===== src/rtl/mips_ctrl_pkg.sv =====
// Shared encodings for the multicycle MIPS main control unit.
// Holds the FSM state enum, opcode values, ALUop / alusrcb / pcsrc
// encodings, the packed control word and an opcode-support helper.
package mips_ctrl_pkg;

  localparam int unsigned OP_W     = 6;
  localparam int unsigned ALUOP_W  = 2;
  localparam int unsigned SRCB_W   = 2;
  localparam int unsigned PCSRC_W  = 2;
  localparam int unsigned STATE_W  = 4;

  typedef enum logic [STATE_W-1:0] {
    S_FETCH   = 4'd0,
    S_DECODE  = 4'd1,
    S_MEMADR  = 4'd2,
    S_MEMRD   = 4'd3,
    S_MEMWB   = 4'd4,
    S_MEMWR   = 4'd5,
    S_EXECUTE = 4'd6,
    S_ALUWB   = 4'd7,
    S_BRANCH  = 4'd8,
    S_ADDIEX  = 4'd9,
    S_ADDIWB  = 4'd10,
    S_JUMP    = 4'd11
  } state_t;

  localparam logic [OP_W-1:0] OP_RTYPE = 6'b000000;
  localparam logic [OP_W-1:0] OP_LW    = 6'b100011;
  localparam logic [OP_W-1:0] OP_SW    = 6'b101011;
  localparam logic [OP_W-1:0] OP_BEQ   = 6'b000100;
  localparam logic [OP_W-1:0] OP_ADDI  = 6'b001000;
  localparam logic [OP_W-1:0] OP_J     = 6'b000010;

  localparam logic [ALUOP_W-1:0] ALU_ADD   = 2'b00;
  localparam logic [ALUOP_W-1:0] ALU_SUB   = 2'b01;
  localparam logic [ALUOP_W-1:0] ALU_FUNCT = 2'b10;

  localparam logic [SRCB_W-1:0] SRCB_B      = 2'b00;
  localparam logic [SRCB_W-1:0] SRCB_FOUR   = 2'b01;
  localparam logic [SRCB_W-1:0] SRCB_IMM    = 2'b10;
  localparam logic [SRCB_W-1:0] SRCB_IMM_SH = 2'b11;

  localparam logic [PCSRC_W-1:0] PCSRC_ALU    = 2'b00;
  localparam logic [PCSRC_W-1:0] PCSRC_ALUOUT = 2'b01;
  localparam logic [PCSRC_W-1:0] PCSRC_JUMP   = 2'b10;

  // Datapath control word produced by the state decoder.
  typedef struct packed {
    logic [ALUOP_W-1:0] aluop;
    logic               alusrca;
    logic [SRCB_W-1:0]  alusrcb;
    logic               iord;
    logic               irwrite;
    logic               memwrite;
    logic               regwrite;
    logic               regdst;
    logic               memtoreg;
    logic [PCSRC_W-1:0] pcsrc;
    logic               pcwrite;
    logic               branch;
  } ctrl_t;

  // True for every opcode the control unit sequences.
  function automatic logic op_supported(input logic [OP_W-1:0] op);
    logic ok;
    case (op)
      OP_RTYPE, OP_LW, OP_SW, OP_BEQ, OP_ADDI, OP_J: ok = 1'b1;
      default:                                        ok = 1'b0;
    endcase
    return ok;
  endfunction

endpackage


===== src/rtl/mips_ctrl_outdec.sv =====
// Combinational state-to-control-word decoder (Moore outputs).
// Ports:
//   state  in   current FSM state
//   ctrl   out  datapath control word for that state
module mips_ctrl_outdec
  import mips_ctrl_pkg::*;
(
  input  state_t state,
  output ctrl_t  ctrl
);

  // Every field defaults to 0; each state raises only its own controls.
  always_comb begin
    ctrl = '0;
    case (state)
      S_FETCH: begin
        ctrl.irwrite = 1'b1;
        ctrl.alusrcb = SRCB_FOUR;
        ctrl.pcwrite = 1'b1;
      end
      S_DECODE: begin
        ctrl.alusrcb = SRCB_IMM_SH;
      end
      S_MEMADR: begin
        ctrl.alusrca = 1'b1;
        ctrl.alusrcb = SRCB_IMM;
      end
      S_MEMRD: begin
        ctrl.iord = 1'b1;
      end
      S_MEMWB: begin
        ctrl.regwrite = 1'b1;
        ctrl.memtoreg = 1'b1;
      end
      S_MEMWR: begin
        ctrl.iord     = 1'b1;
        ctrl.memwrite = 1'b1;
      end
      S_EXECUTE: begin
        ctrl.alusrca = 1'b1;
        ctrl.aluop   = ALU_FUNCT;
      end
      S_ALUWB: begin
        ctrl.regdst   = 1'b1;
        ctrl.regwrite = 1'b1;
      end
      S_BRANCH: begin
        ctrl.alusrca = 1'b1;
        ctrl.aluop   = ALU_SUB;
        ctrl.pcsrc   = PCSRC_ALUOUT;
        ctrl.branch  = 1'b1;
      end
      S_ADDIEX: begin
        ctrl.alusrca = 1'b1;
        ctrl.alusrcb = SRCB_IMM;
      end
      S_ADDIWB: begin
        ctrl.regwrite = 1'b1;
      end
      S_JUMP: begin
        ctrl.pcsrc   = PCSRC_JUMP;
        ctrl.pcwrite = 1'b1;
      end
      default: ctrl = '0;
    endcase
  end

endmodule


===== src/rtl/mips_main_control.sv =====
// Multicycle MIPS main control unit: Moore FSM sequencing
// fetch / decode / execute / memory / writeback.
// Ports:
//   clk_i, rst_n_i         clock, async active-low reset
//   opcode_i[5:0]          instr[31:26] from the instruction register
//   zero_i                 ALU zero flag (used only in BRANCH)
//   ALUop_o[1:0]           00 add, 01 sub, 10 funct
//   alusrca_o, alusrcb_o   ALU operand selects
//   iord_o                 memory address select
//   irwrite_o, memwrite_o, regwrite_o   write enables (masked in reset)
//   regdst_o, memtoreg_o   register file destination / data selects
//   pcsrc_o[1:0]           next-PC select
//   pcen_o                 PC enable = pcwrite | (branch & zero_i)
//   illegal_o              pulse in DECODE on an unsupported opcode
module mips_main_control
  import mips_ctrl_pkg::*;
(
  input  logic       clk_i,
  input  logic       rst_n_i,
  input  logic [5:0] opcode_i,
  input  logic       zero_i,
  output logic [1:0] ALUop_o,
  output logic       alusrca_o,
  output logic [1:0] alusrcb_o,
  output logic       iord_o,
  output logic       irwrite_o,
  output logic       memwrite_o,
  output logic       regwrite_o,
  output logic       regdst_o,
  output logic       memtoreg_o,
  output logic [1:0] pcsrc_o,
  output logic       pcen_o,
  output logic       illegal_o
);

  state_t state;
  state_t state_next;
  ctrl_t  ctrl;

  // State register.
  always_ff @(posedge clk_i or negedge rst_n_i) begin
    if (!rst_n_i) state <= S_FETCH;
    else          state <= state_next;
  end

  // Next-state logic; opcode_i is re-read in MEMADR since IR is held.
  always_comb begin
    state_next = S_FETCH;
    case (state)
      S_FETCH: state_next = S_DECODE;
      S_DECODE: begin
        case (opcode_i)
          OP_LW, OP_SW: state_next = S_MEMADR;
          OP_RTYPE:     state_next = S_EXECUTE;
          OP_BEQ:       state_next = S_BRANCH;
          OP_ADDI:      state_next = S_ADDIEX;
          OP_J:         state_next = S_JUMP;
          default:      state_next = S_FETCH;
        endcase
      end
      S_MEMADR: begin
        if (opcode_i == OP_LW)      state_next = S_MEMRD;
        else if (opcode_i == OP_SW) state_next = S_MEMWR;
        else                        state_next = S_FETCH;
      end
      S_MEMRD:   state_next = S_MEMWB;
      S_EXECUTE: state_next = S_ALUWB;
      S_ADDIEX:  state_next = S_ADDIWB;
      default:   state_next = S_FETCH;
    endcase
  end

  mips_ctrl_outdec u_outdec (
    .state (state),
    .ctrl  (ctrl)
  );

  // Select outputs pass straight through from the decoded control word.
  assign ALUop_o    = ctrl.aluop;
  assign alusrca_o  = ctrl.alusrca;
  assign alusrcb_o  = ctrl.alusrcb;
  assign iord_o     = ctrl.iord;
  assign regdst_o   = ctrl.regdst;
  assign memtoreg_o = ctrl.memtoreg;
  assign pcsrc_o    = ctrl.pcsrc;

  // Side-effecting enables are gated by reset so an abort takes effect
  // the instant rst_n_i falls, without waiting for a clock edge.
  assign irwrite_o  = rst_n_i & ctrl.irwrite;
  assign memwrite_o = rst_n_i & ctrl.memwrite;
  assign regwrite_o = rst_n_i & ctrl.regwrite;
  assign pcen_o     = rst_n_i & (ctrl.pcwrite | (ctrl.branch & zero_i));
  assign illegal_o  = rst_n_i & (state == S_DECODE) & ~op_supported(opcode_i);

endmodule


===== config.mk =====
export PLATFORM = asap7
export DESIGN_NAME = mips_main_control
export DESIGN_NICKNAME = d
export VERILOG_FILES = /design/src/rtl/mips_ctrl_pkg.sv /design/src/rtl/mips_ctrl_outdec.sv /design/src/rtl/mips_main_control.sv
export SDC_FILE = /design/constraint.sdc
export NUM_CORES = 1
export LEC_CHECK = 0
export ABC_AREA = 0
export BUFFER_PORTS_ARGS = -buffer_cell BUFx2_ASAP7_75t_R
export CAP_MARGIN = 20
export CORE_AREA = 1 1 5.1 5.3
export CORNER = WC
export CTS_BUF_LIST = BUFx8_ASAP7_75t_R
export DETAILED_ROUTE_END_ITERATION = 8
export DIE_AREA = 0 0 6.1 6.3
export PLACE_DENSITY = 0.77
export SETUP_SLACK_MARGIN = 5.0
export SLEW_MARGIN = 20
export SYNTH_ARGS = -nofsm -noshare
export SYNTH_HDL_FRONTEND = slang
export SYNTH_SLANG_ARGS = --single-unit
export TNS_END_PERCENT = 50

===== constraint.sdc =====
# times in ps, capacitances in fF
create_clock -name clk_i -period 631 [get_ports clk_i]
set_input_delay 94.65 -clock clk_i [delete_from_list [all_inputs] [get_ports clk_i]]
set_output_delay 94.65 -clock clk_i [all_outputs]
set_load 10 [all_outputs]

# Yosys cells after proc, flatten, opt, wreduce, memory -nomap -nowiden
# Index checks and enable logic that the tools add are counted.
word_totals:
  register_bits: 4
  latch_bits: 0
  ram_bits: 0
  rom_bits: 0
  input_bits: 9
  out_inout_bits: 15
  wordCells: 52
  mem_count: 0
classes:
  n_addsub: 0
  mul: 0
  div_mod_pow: 0
  order_cmp: 0
  eq_ne: 16
  shift: 0
  muxes: 17
  bitwise_logic: 9
  reduce_logical: 9
ops:
  columns: ["cell", "count"]
  rows:
  - ["$pmux W4 S6", 1]
  - ["$pmux W4 S5", 1]
  - ["$eq A4 B3 Y1 const B", 4]
  - ["$eq A4 B4 Y1 const B", 4]
  - ["$eq A6 B6 Y1 const B", 2]
  - ["$mux W1", 10]
  - ["$eq A4 B2 Y1 const B", 2]
  - ["$pmux W2 S2", 2]
  - ["$reduce_or A2 Y1", 4]
  - ["$and A1 B1 Y1", 7]
  - ["$eq A6 B2 Y1 const B", 1]
  - ["$eq A6 B3 Y1 const B", 1]
  - ["$eq A6 B4 Y1 const B", 1]
  - ["$logic_not A6 Y1", 1]
  - ["$mux W3", 2]
  - ["$pmux W2 S3", 1]
  - ["$reduce_or A6 Y1", 1]
  - ["$eq A4 B1 Y1 const B", 1]
  - ["$logic_not A4 Y1", 1]
  - ["$reduce_or A4 Y1", 1]
  - ["$reduce_or A3 Y1", 1]
  - ["$not A1 Y1", 1]
  - ["$or A1 B1 Y1", 1]

# Depth between registers and ports, before layout
# Gate-level depths: netlist of the first run.
depth:
  ltp_word: 5
  depth_mapped: 4
  depth_no_buf: 4

# Modules after synthesis
# Synthesis of the first run repeated with hierarchy kept, for this count alone.
hier_totals:
  cells_unflattened: 81
  area_unflattened_um2: 8.908
by_module_without_submodules:
  columns: ["module", "n_inst", "cells_per_inst", "area_each_um2", "seq_area_each_um2"]
  rows:
  - ["mips_main_control", 1, 47, 5.642, 1.516]
  - ["mips_ctrl_outdec", 1, 34, 3.266, 0.000]

# Worst setup path before layout of the first run
# OpenSTA, ideal clock, no wires.
synth_timing:
  kind: "register to output"
  start: "reg state[3]"
  end: "out pcsrc_o[0]"
  arrival_time_ps: 382.7
  required_time_ps: 536.4
  path_slack_ps: 153.6
  stages_incl_launch_ff: 5
  path_cell_list: "DFFASRHQNx1 INVx1 AND2x2 AND3x1 BUFx2"
synth_via:
  elab_chain_len: 2
synth_rtl:
  columns: ["item", "line_no", "source"]
  rows:
  - ["start, declared", "mips_main_control.sv:36", "state_t state;"]
  - ["start signal, assigned", "mips_main_control.sv:43", "else state <= state_next;"]
  - ["$eq A4 B4 Y1", "mips_ctrl_outdec.sv:15", "case (state)"]
  - ["$pmux W2 S2 *", "mips_ctrl_outdec.sv:15", null]
  - ["end, declared", "mips_main_control.sv:31", "output logic [1:0] pcsrc_o,"]
# Mark *: on every way between the ends. The rest lies on a longest branch, timed or not.

# Worst setup path in the final report of the first run
layout_timing:
  start: "reg state[1]"
  end: "out regwrite_o"
layout_via:
  elab_chain_len: 4
layout_rtl:
  columns: ["item", "line_no", "source"]
  rows:
  - ["$eq A4 B3 Y1 or $eq A4 B4 Y1 (tied branches)", "mips_ctrl_outdec.sv:15", null]
  - ["$reduce_or A3 Y1 (no line) *", null, null]
  - ["$mux W1 *", "mips_ctrl_outdec.sv:15", null]
  - ["$and A1 B1 Y1 *", "mips_main_control.sv:91", "assign regwrite_o = rst_n_i & ctrl.regwrite;"]
  - ["end, declared", "mips_main_control.sv:28", "output logic regwrite_o,"]
# Marks and branches as above.

==> results of run 1 <==
power by group through the flow:
| stage | registers (µW) | logic [µW] | clock network [µW] |
|---|---|---|---|
| floorplan | 7.27 | 37.5 | 0 |
| global placement | 10.6 | 39.8 | 0 |
| detailed placement | 10.8 | 40.0 | 0 |
| CTS | 10.7 | 40.1 | 15.1 |
| global route | 11.0 | 41.2 | 15.6 |
| finish | 10.8 | 40.1 | 15.1 |
area by class of cell:
cell class / instances / area, µm² / share of cell area, %
clock buffer: 3 / 0.525 / 5.11
sequential: 4 / 1.52 / 14.8
tap: 30 / 0.875 / 8.52
tie: 4 / 0.175 / 1.70
timing repair buffer: 23 / 1.68 / 16.3
inverter: 9 / 0.394 / 3.84
multi-input combinational: 50 / 5.10 / 49.7
worst min-delay path by stage:
stage	from	end
4_1_cts	rst_n_i	state[0]$_DFF_PN0_
2_1_floorplan	rst_n_i	state[0]$_DFF_PN0_
5_1_grt	rst_n_i	state[0]$_DFF_PN0_
3_5_place_dp	rst_n_i	state[0]$_DFF_PN0_
3_3_place_gp	rst_n_i	state[0]$_DFF_PN0_
6_report	rst_n_i	state[0]$_DFF_PN0_
synthesized netlist by cell type (all sizes together):
cell,number
AO22,1
AND3,11
AND2,6
NOR2,4
XOR2,3
OA21,1
BUF,5
AND4,4
AO21,5
OR5,1
AO221,2
OR4,2
AND5,2
TIEHI,1
NAND2,1
AOI21,3
INV,9
OR3,3
OA211,1
DFFASRHQN,4
worst max-delay path, cell delays in order, from the launching register on:
cell                     delay (ps)
DFFASRHQNx1_ASAP7_75t_R         142
INVx1_ASAP7_75t_R                52
AND2x2_ASAP7_75t_R               54
OR4x1_ASAP7_75t_R                62
AOI21x1_ASAP7_75t_R              19
BUFx2_ASAP7_75t_R                59
stage by stage:
stage          total power [µW]  instance area [µm²]
4_1_cts                    65.9                 10.3
3_5_place_dp               50.8                 9.74
3_3_place_gp               50.4                 9.74
5_1_grt                    67.7                 10.3
2_1_floorplan              44.8                 7.57
6_report                   65.9                 10.3
layer usage:
layer | up-vias | track usage (%) | routed length, µm
M7 | - | 0 | 0
M6 | 0 | 0 | 0
M5 | 0 | 2.83 | 7
M4 | 12 | 3.33 | 22
M3 | 47 | 10.8 | 88
M2 | 380 | 11.8 | 55
M1 | 288 | - | -
cells by family (layout without fill, tap and decap cells):
| family | count (synthesis) | count (layout) |
|---|---|---|
| simple gates | 34 | 34 |
| buf+inv | 14 | 35 |
| compound gates | 13 | 13 |
| flops | 4 | 4 |
| xor+xnor | 3 | 3 |
| other cells | 1 | 4 |
==> impl_metrics.csv, run 1 <==
group,metric,value,unit
job,drv_cap,0,
timing,final.hold.worst_slack,37.7,ps
clock_tree,clockRootBuffer,"BUFx8_ASAP7_75t_R",
clock_tree,ctsHoldBuffers,0,
power_and_ir_drop,proportion_of_power_drawn_by_combinational_gates,60.8,%
critical_path,worst-r2r-cell-count,4,
power_and_ir_drop,p_leak,0.127,µW
finish,drive_gt1_share,40.9,%
yosys,synth_adder_area_share,0,%
timing,finalClockSkew,0.690,ps
die,floorplan.initialDensity,45.3,%
yosys,syn_inst,69,
placement,post-place-ws,154,ps
finish,layout.nets,104,
timing,min_period_over_period,86.0,%
yosys,post_synth_and_or_nand_nor_area_fraction,42.5,%
critical_path,r2r_slack,250,ps
timing,timing.slew.headroom,45.0,%
yosys,post_synthesis_share_of_cell_area_spent_on_xor_and_xnor_gates,6.67,%
die,row_count,15,
yosys,synth_top_area_share,20.4,%
timing,max_slew.worst_pin.slew,176,ps
critical_path,critPathLaunchType,"register",
finish,most_used_cells_in_the_layout_excluding_fill_and_tap_cells,"BUFx2_ASAP7_75t_R (23), AND3x1_ASAP7_75t_R (11), INVx1_ASAP7_75t_R (9)",
finish,antenna_cells,0,
global_route,grt_start_max_net_pins,17,
routing,route.detailed.drc,0,
power_and_ir_drop,pwr_density_cell,6420,mW/mm²
critical_path,reg2reg_to,"state[2]$_DFF_PN0_",
routing,drt_pass1_iterations,2,
finish,max_ffs_per_register,4,
yosys,yosysWarnings,1,
yosys,post_synth.cell_area_avg,0.108,µm²
power_and_ir_drop,p_switching,31.3,µW
finish,fill_cell_total_of_the_finished_layout,109,
timing,final-hold-violation-count,0,
power_and_ir_drop,switching_share,47.5,%
critical_path,crit_path_max_fanout,12,
routing,vias,727,
die,fp.dieArea,38.4,µm²
die,fp.coreArea,16.4,µm²
routing,post_drt_via_cell_ratio,5.91,
clock_tree,cts.reportedPaths.clkPinSlew,13,ps
global_route,grt_pass1_wl,288,µm
timing,timing.final.crit_period,543,ps
finish,final_common_cell,"BUFx2_ASAP7_75t_R",
global_route,grt_pass1_vias,694,
power_and_ir_drop,max-vdd-ir-drop,1.87,mV
clock_tree,cts_tree,"built",
yosys,dominant_combinational_cell_family_by_area_after_synthesis,"simple AND/OR/NAND/NOR gates",
yosys,synth_area_leader,"DFFASRHQNx1_ASAP7_75t_R",
clock_tree,postCtsSetupBuffers,0,
finish,instances_no_fill,123,
critical_path,crit_path_end_kind,"output port",
die,floorplan.io_pins,24,
finish,layout-area-overhead-vs-synth,38.0,%
routing,dr.first_iter.drc_count,31,
yosys,yosys-top-cells-area,"DFFASRHQNx1_ASAP7_75t_R (20%), AND3x1_ASAP7_75t_R (13%), AND2x2_ASAP7_75t_R (7.1%)",
timing,rsz0062_at_grt,"no",
clock_tree,worstSkewPairLatency,57,ps
timing,finalWorstSetupSlack,88.4,ps
yosys,postSynthRegisterBits,4,
routing,antenna_left,0,
timing,fmaxAchievable,1.84,GHz
finish,largest_register,"state",
placement,post-place-cells,120,
clock_tree,cts_inserted_buffers,3,
finish,largest_registers,"state: 4 flops",
clock_tree,numClockSinks,4,
placement,place.detailed.hpwl,135,µm
die,chipWidth,6.10,µm
power_and_ir_drop,power_report.internal_total,34.5,µW
die,die_height,6.30,µm
critical_path,arrival,448,ps
critical_path,critical_path.reg2reg.startpoint,"state[1]$_DFF_PN0_",
routing,routed_wirelength,173,µm
global_route,grt-ovfl-total,0,
timing,final-max-slew-violation-count,0,
hold_path,hold_path_class,"in2async",
yosys,summed_instance_area_of_the_synthesized_netlist,7.44,µm²
timing,fin_setup_tns,0,ps
outcome,status,"completed",
placement,place_congestion,0.503,
placement,portbufs,23,
power_and_ir_drop,power.sequential.fraction,16.3,%
critical_path,critical_path.startpoint,"state[1]$_DFF_PN0_",
global_route,grt_overall_usage,5.83,%
timing,finalSetupViolations,0,
yosys,synth-compound-area-share,19.4,%
clock_tree,post_cts_resized,0,
yosys,yosysSeqAreaShare,20.4,%
power_and_ir_drop,power_frac_clock,22.9,%
yosys,post_synth_num_cell_types,24,
routing,routedWlPerCell,1.41,µm
critical_path,cp-endpoint,"regwrite_o",
finish,layout.core_utilization,62.6,%
clock_tree,max-clock-path-buffers,2,
clock_tree,cts.htree.levels,1,
critical_path,critPathKind,"reg2out",
critical_path,cp.required,536,ps
Note: power is estimated with default switching activity, not from simulation.
==> inputs of run 2 (changes only) <==
CELL_PAD_IN_SITES_DETAIL_PLACEMENT = 0   (was not set)
CELL_PAD_IN_SITES_GLOBAL_PLACEMENT = 1   (was not set)
CORE_AREA = not set   (was 1 1 5.1 5.3)
CORE_MARGIN = 1   (was not set)
CORE_UTILIZATION = 39   (was not set)
DIE_AREA = not set   (was 0 0 6.1 6.3)
PLACE_DENSITY = not set   (was 0.77)
PLACE_DENSITY_LB_ADDON = 0.1   (was not set)
REMOVE_ABC_BUFFERS = 1   (was not set)
==> run 2 against run 1 <==
Critical path depth unchanged. Clock skew about the same. Design area unchanged. Largest cell class unchanged. Largest power group unchanged. Clock power about the same. Sequential share of layout area unchanged. Core utilization down 3.9 points. Worst hold slack worse by 0.72 ps.
==> impl_metrics.csv, run 2 (same netlist as run 1, synthesis figures left out) <==
group,metric,value,unit
finish,drive_gt1_share,40.9,%
placement,placed_cell_area,9.74,µm²
critical_path,critical-path-max-stage-delay,140,ps
routing,sum_of_routed_wire_segments_on_m2,62,µm
critical_path,bufs_and_invs_on_worst_path,2,
routing,drt_pass1_iterations,3,
power_and_ir_drop,pwr_density_cell,6400,mW/mm²
routing,topRoutingLayerUsed,"M5",
clock_tree,cts.htree.levels,1,
critical_path,cpLargestDelayFamily,"simple AND/OR/NAND/NOR gates",
timing,final-max-slew-violation-count,0,
finish,final_area,10.3,µm²
critical_path,crit_path_cell_trace,"INVx1, AND2x2, AND3x1, AND5x1, BUFx2",
hold_path,hold_path_class,"in2async",
routing,routedWlPerCell,1.33,µm
finish,layout.nets,104,
clock_tree,worstSkewPairLatency,57,ps
clock_tree,postCtsSetupBuffers,0,
clock_tree,cts_tree,"built",
die,fp.coreArea,17.5,µm²
timing,rsz0062_at_grt,"no",
finish,final_common_cell,"BUFx2_ASAP7_75t_R",
finish,max_ffs_per_register,4,
outcome,status,"completed",
finish,largest_registers,"state: 4 flops",
routing,route.detailed.drc,0,
critical_path,arrival,450,ps
timing,timing.slew.headroom,43.7,%
die,chipWidth,6.37,µm
critical_path,crit_path_end_kind,"output port",
die,floorplan.io_pins,24,
die,die_height,6.37,µm
critical_path,critPathKind,"reg2out",
timing,finalClockSkew,0.643,ps
power_and_ir_drop,p_leak,0.127,µW
finish,layout-area-overhead-vs-synth,38.0,%
global_route,grt_overall_usage,5.06,%
routing,detailroute.wirelength.m4,11,µm
critical_path,slowest_stage,"DFFASRHQNx1_ASAP7_75t_R",
timing,final-hold-violation-count,0,
global_route,grt_start_max_net_pins,17,
routing,post_drt_via_cell_ratio,5.73,
critical_path,cp.required,536,ps
timing,timing.final.crit_period,545,ps
clock_tree,max-clock-path-buffers,2,
job,drv_cap,0,
finish,antenna_cells,0,
routing,vias,705,
clock_tree,post_cts_resized,0,
timing,fin_setup_tns,0,ps
power_and_ir_drop,max-vdd-ir-drop,1.83,mV
finish,largest_register,"state",
placement,portbufs,23,
placement,place.detailed.hpwl,129,µm
global_route,grt_pass1_wl,274,µm
die,floorplan.initialDensity,42.5,%
die,row_count,15,
global_route,grt_pass1_vias,714,
global_route,grt-ovfl-total,0,
routing,antenna_left,0,
critical_path,crit_path_max_fanout,11,
routing,dr.first_iter.drc_count,30,
clock_tree,cts.reportedPaths.clkPinSlew,13,ps
clock_tree,cts_inserted_buffers,3,
clock_tree,clockRootBuffer,"BUFx8_ASAP7_75t_R",
critical_path,critPathLaunchType,"register",
timing,fmaxAchievable,1.84,GHz
finish,most_used_cells_in_the_layout_excluding_fill_and_tap_cells,"BUFx2_ASAP7_75t_R (23), AND3x1_ASAP7_75t_R (11), INVx1_ASAP7_75t_R (9)",
timing,min_period_over_period,86.3,%
die,fp.dieArea,40.5,µm²
clock_tree,numClockSinks,4,
placement,place_congestion,0.490,
timing,max_slew.worst_pin.slew,180,ps
routing,routed_wirelength,164,µm
routing,wl_m3,77,µm
timing,finalSetupViolations,0,
clock_tree,ctsHoldBuffers,0,
## run 2: cell type report
type	count	area, µm²
repair buffers	23	1.68
fillers	122	7.23
clock buffers	3	0.525
flip-flops and latches	4	1.52
inverters	9	0.394
well taps	30	0.875
multi-input cells	50	5.10
tie cells	4	0.175
## run 2: layer usage
metal / vias to the layer above / GRT usage, %
M6: 0 / 0
M7: - / 0
M5: 0 / 3.34
M2: 360 / 10.5
M3: 38 / 9.31
M4: 18 / 1.84
M1: 289 / -
## run 2: path summary, 6_finish.rpt
path / start / endpoint / slack [ps] / cells past startpoint
max: state[0]$_DFF_PN0_ / illegal_o / 86 / 5
min: rst_n_i / state[3]$_DFF_PN0_ / 37 / 1
max reg2reg: state[2]$_DFF_PN0_ / state[1]$_DFF_PN0_ / 258 / 4
min reg2reg: state[3]$_DFF_PN0_ / state[3]$_DFF_PN0_ / 150 / 1
max in group asynchronous: rst_n_i / state[2]$_DFF_PN0_ / 580 / 1
min in group clk_i: opcode_i[4] / state[3]$_DFF_PN0_ / 90 / 3
## run 2: where the power goes
part | switching [µW] | internal, µW | total (µW) | leakage (µW)
logic | 23.9 | 15.7 | 39.8 | 0.109
clock network | 2.54 | 12.5 | 15.1 | 0.00990
registers | 4.61 | 6.28 | 10.9 | 0.00801
## run 2: stage by stage
step / worst slack, ps / util (%) / power, µW / hold WS (ps) / instances
final: 86.5 / 58.7 / 65.7 / 37.0 / 123
after global routing: 72.9 / 58.7 / 67.8 / 38.2 / 123
after CTS: 88.3 / 58.7 / 65.9 / 37.6 / 123
after detailed placement: 150 / 55.7 / 50.8 / 96.3 / 120
after global placement: 152 / 55.7 / 50.8 / 96.3 / 120
after floorplan: 138 / - / 43.1 / 66.4 / 67
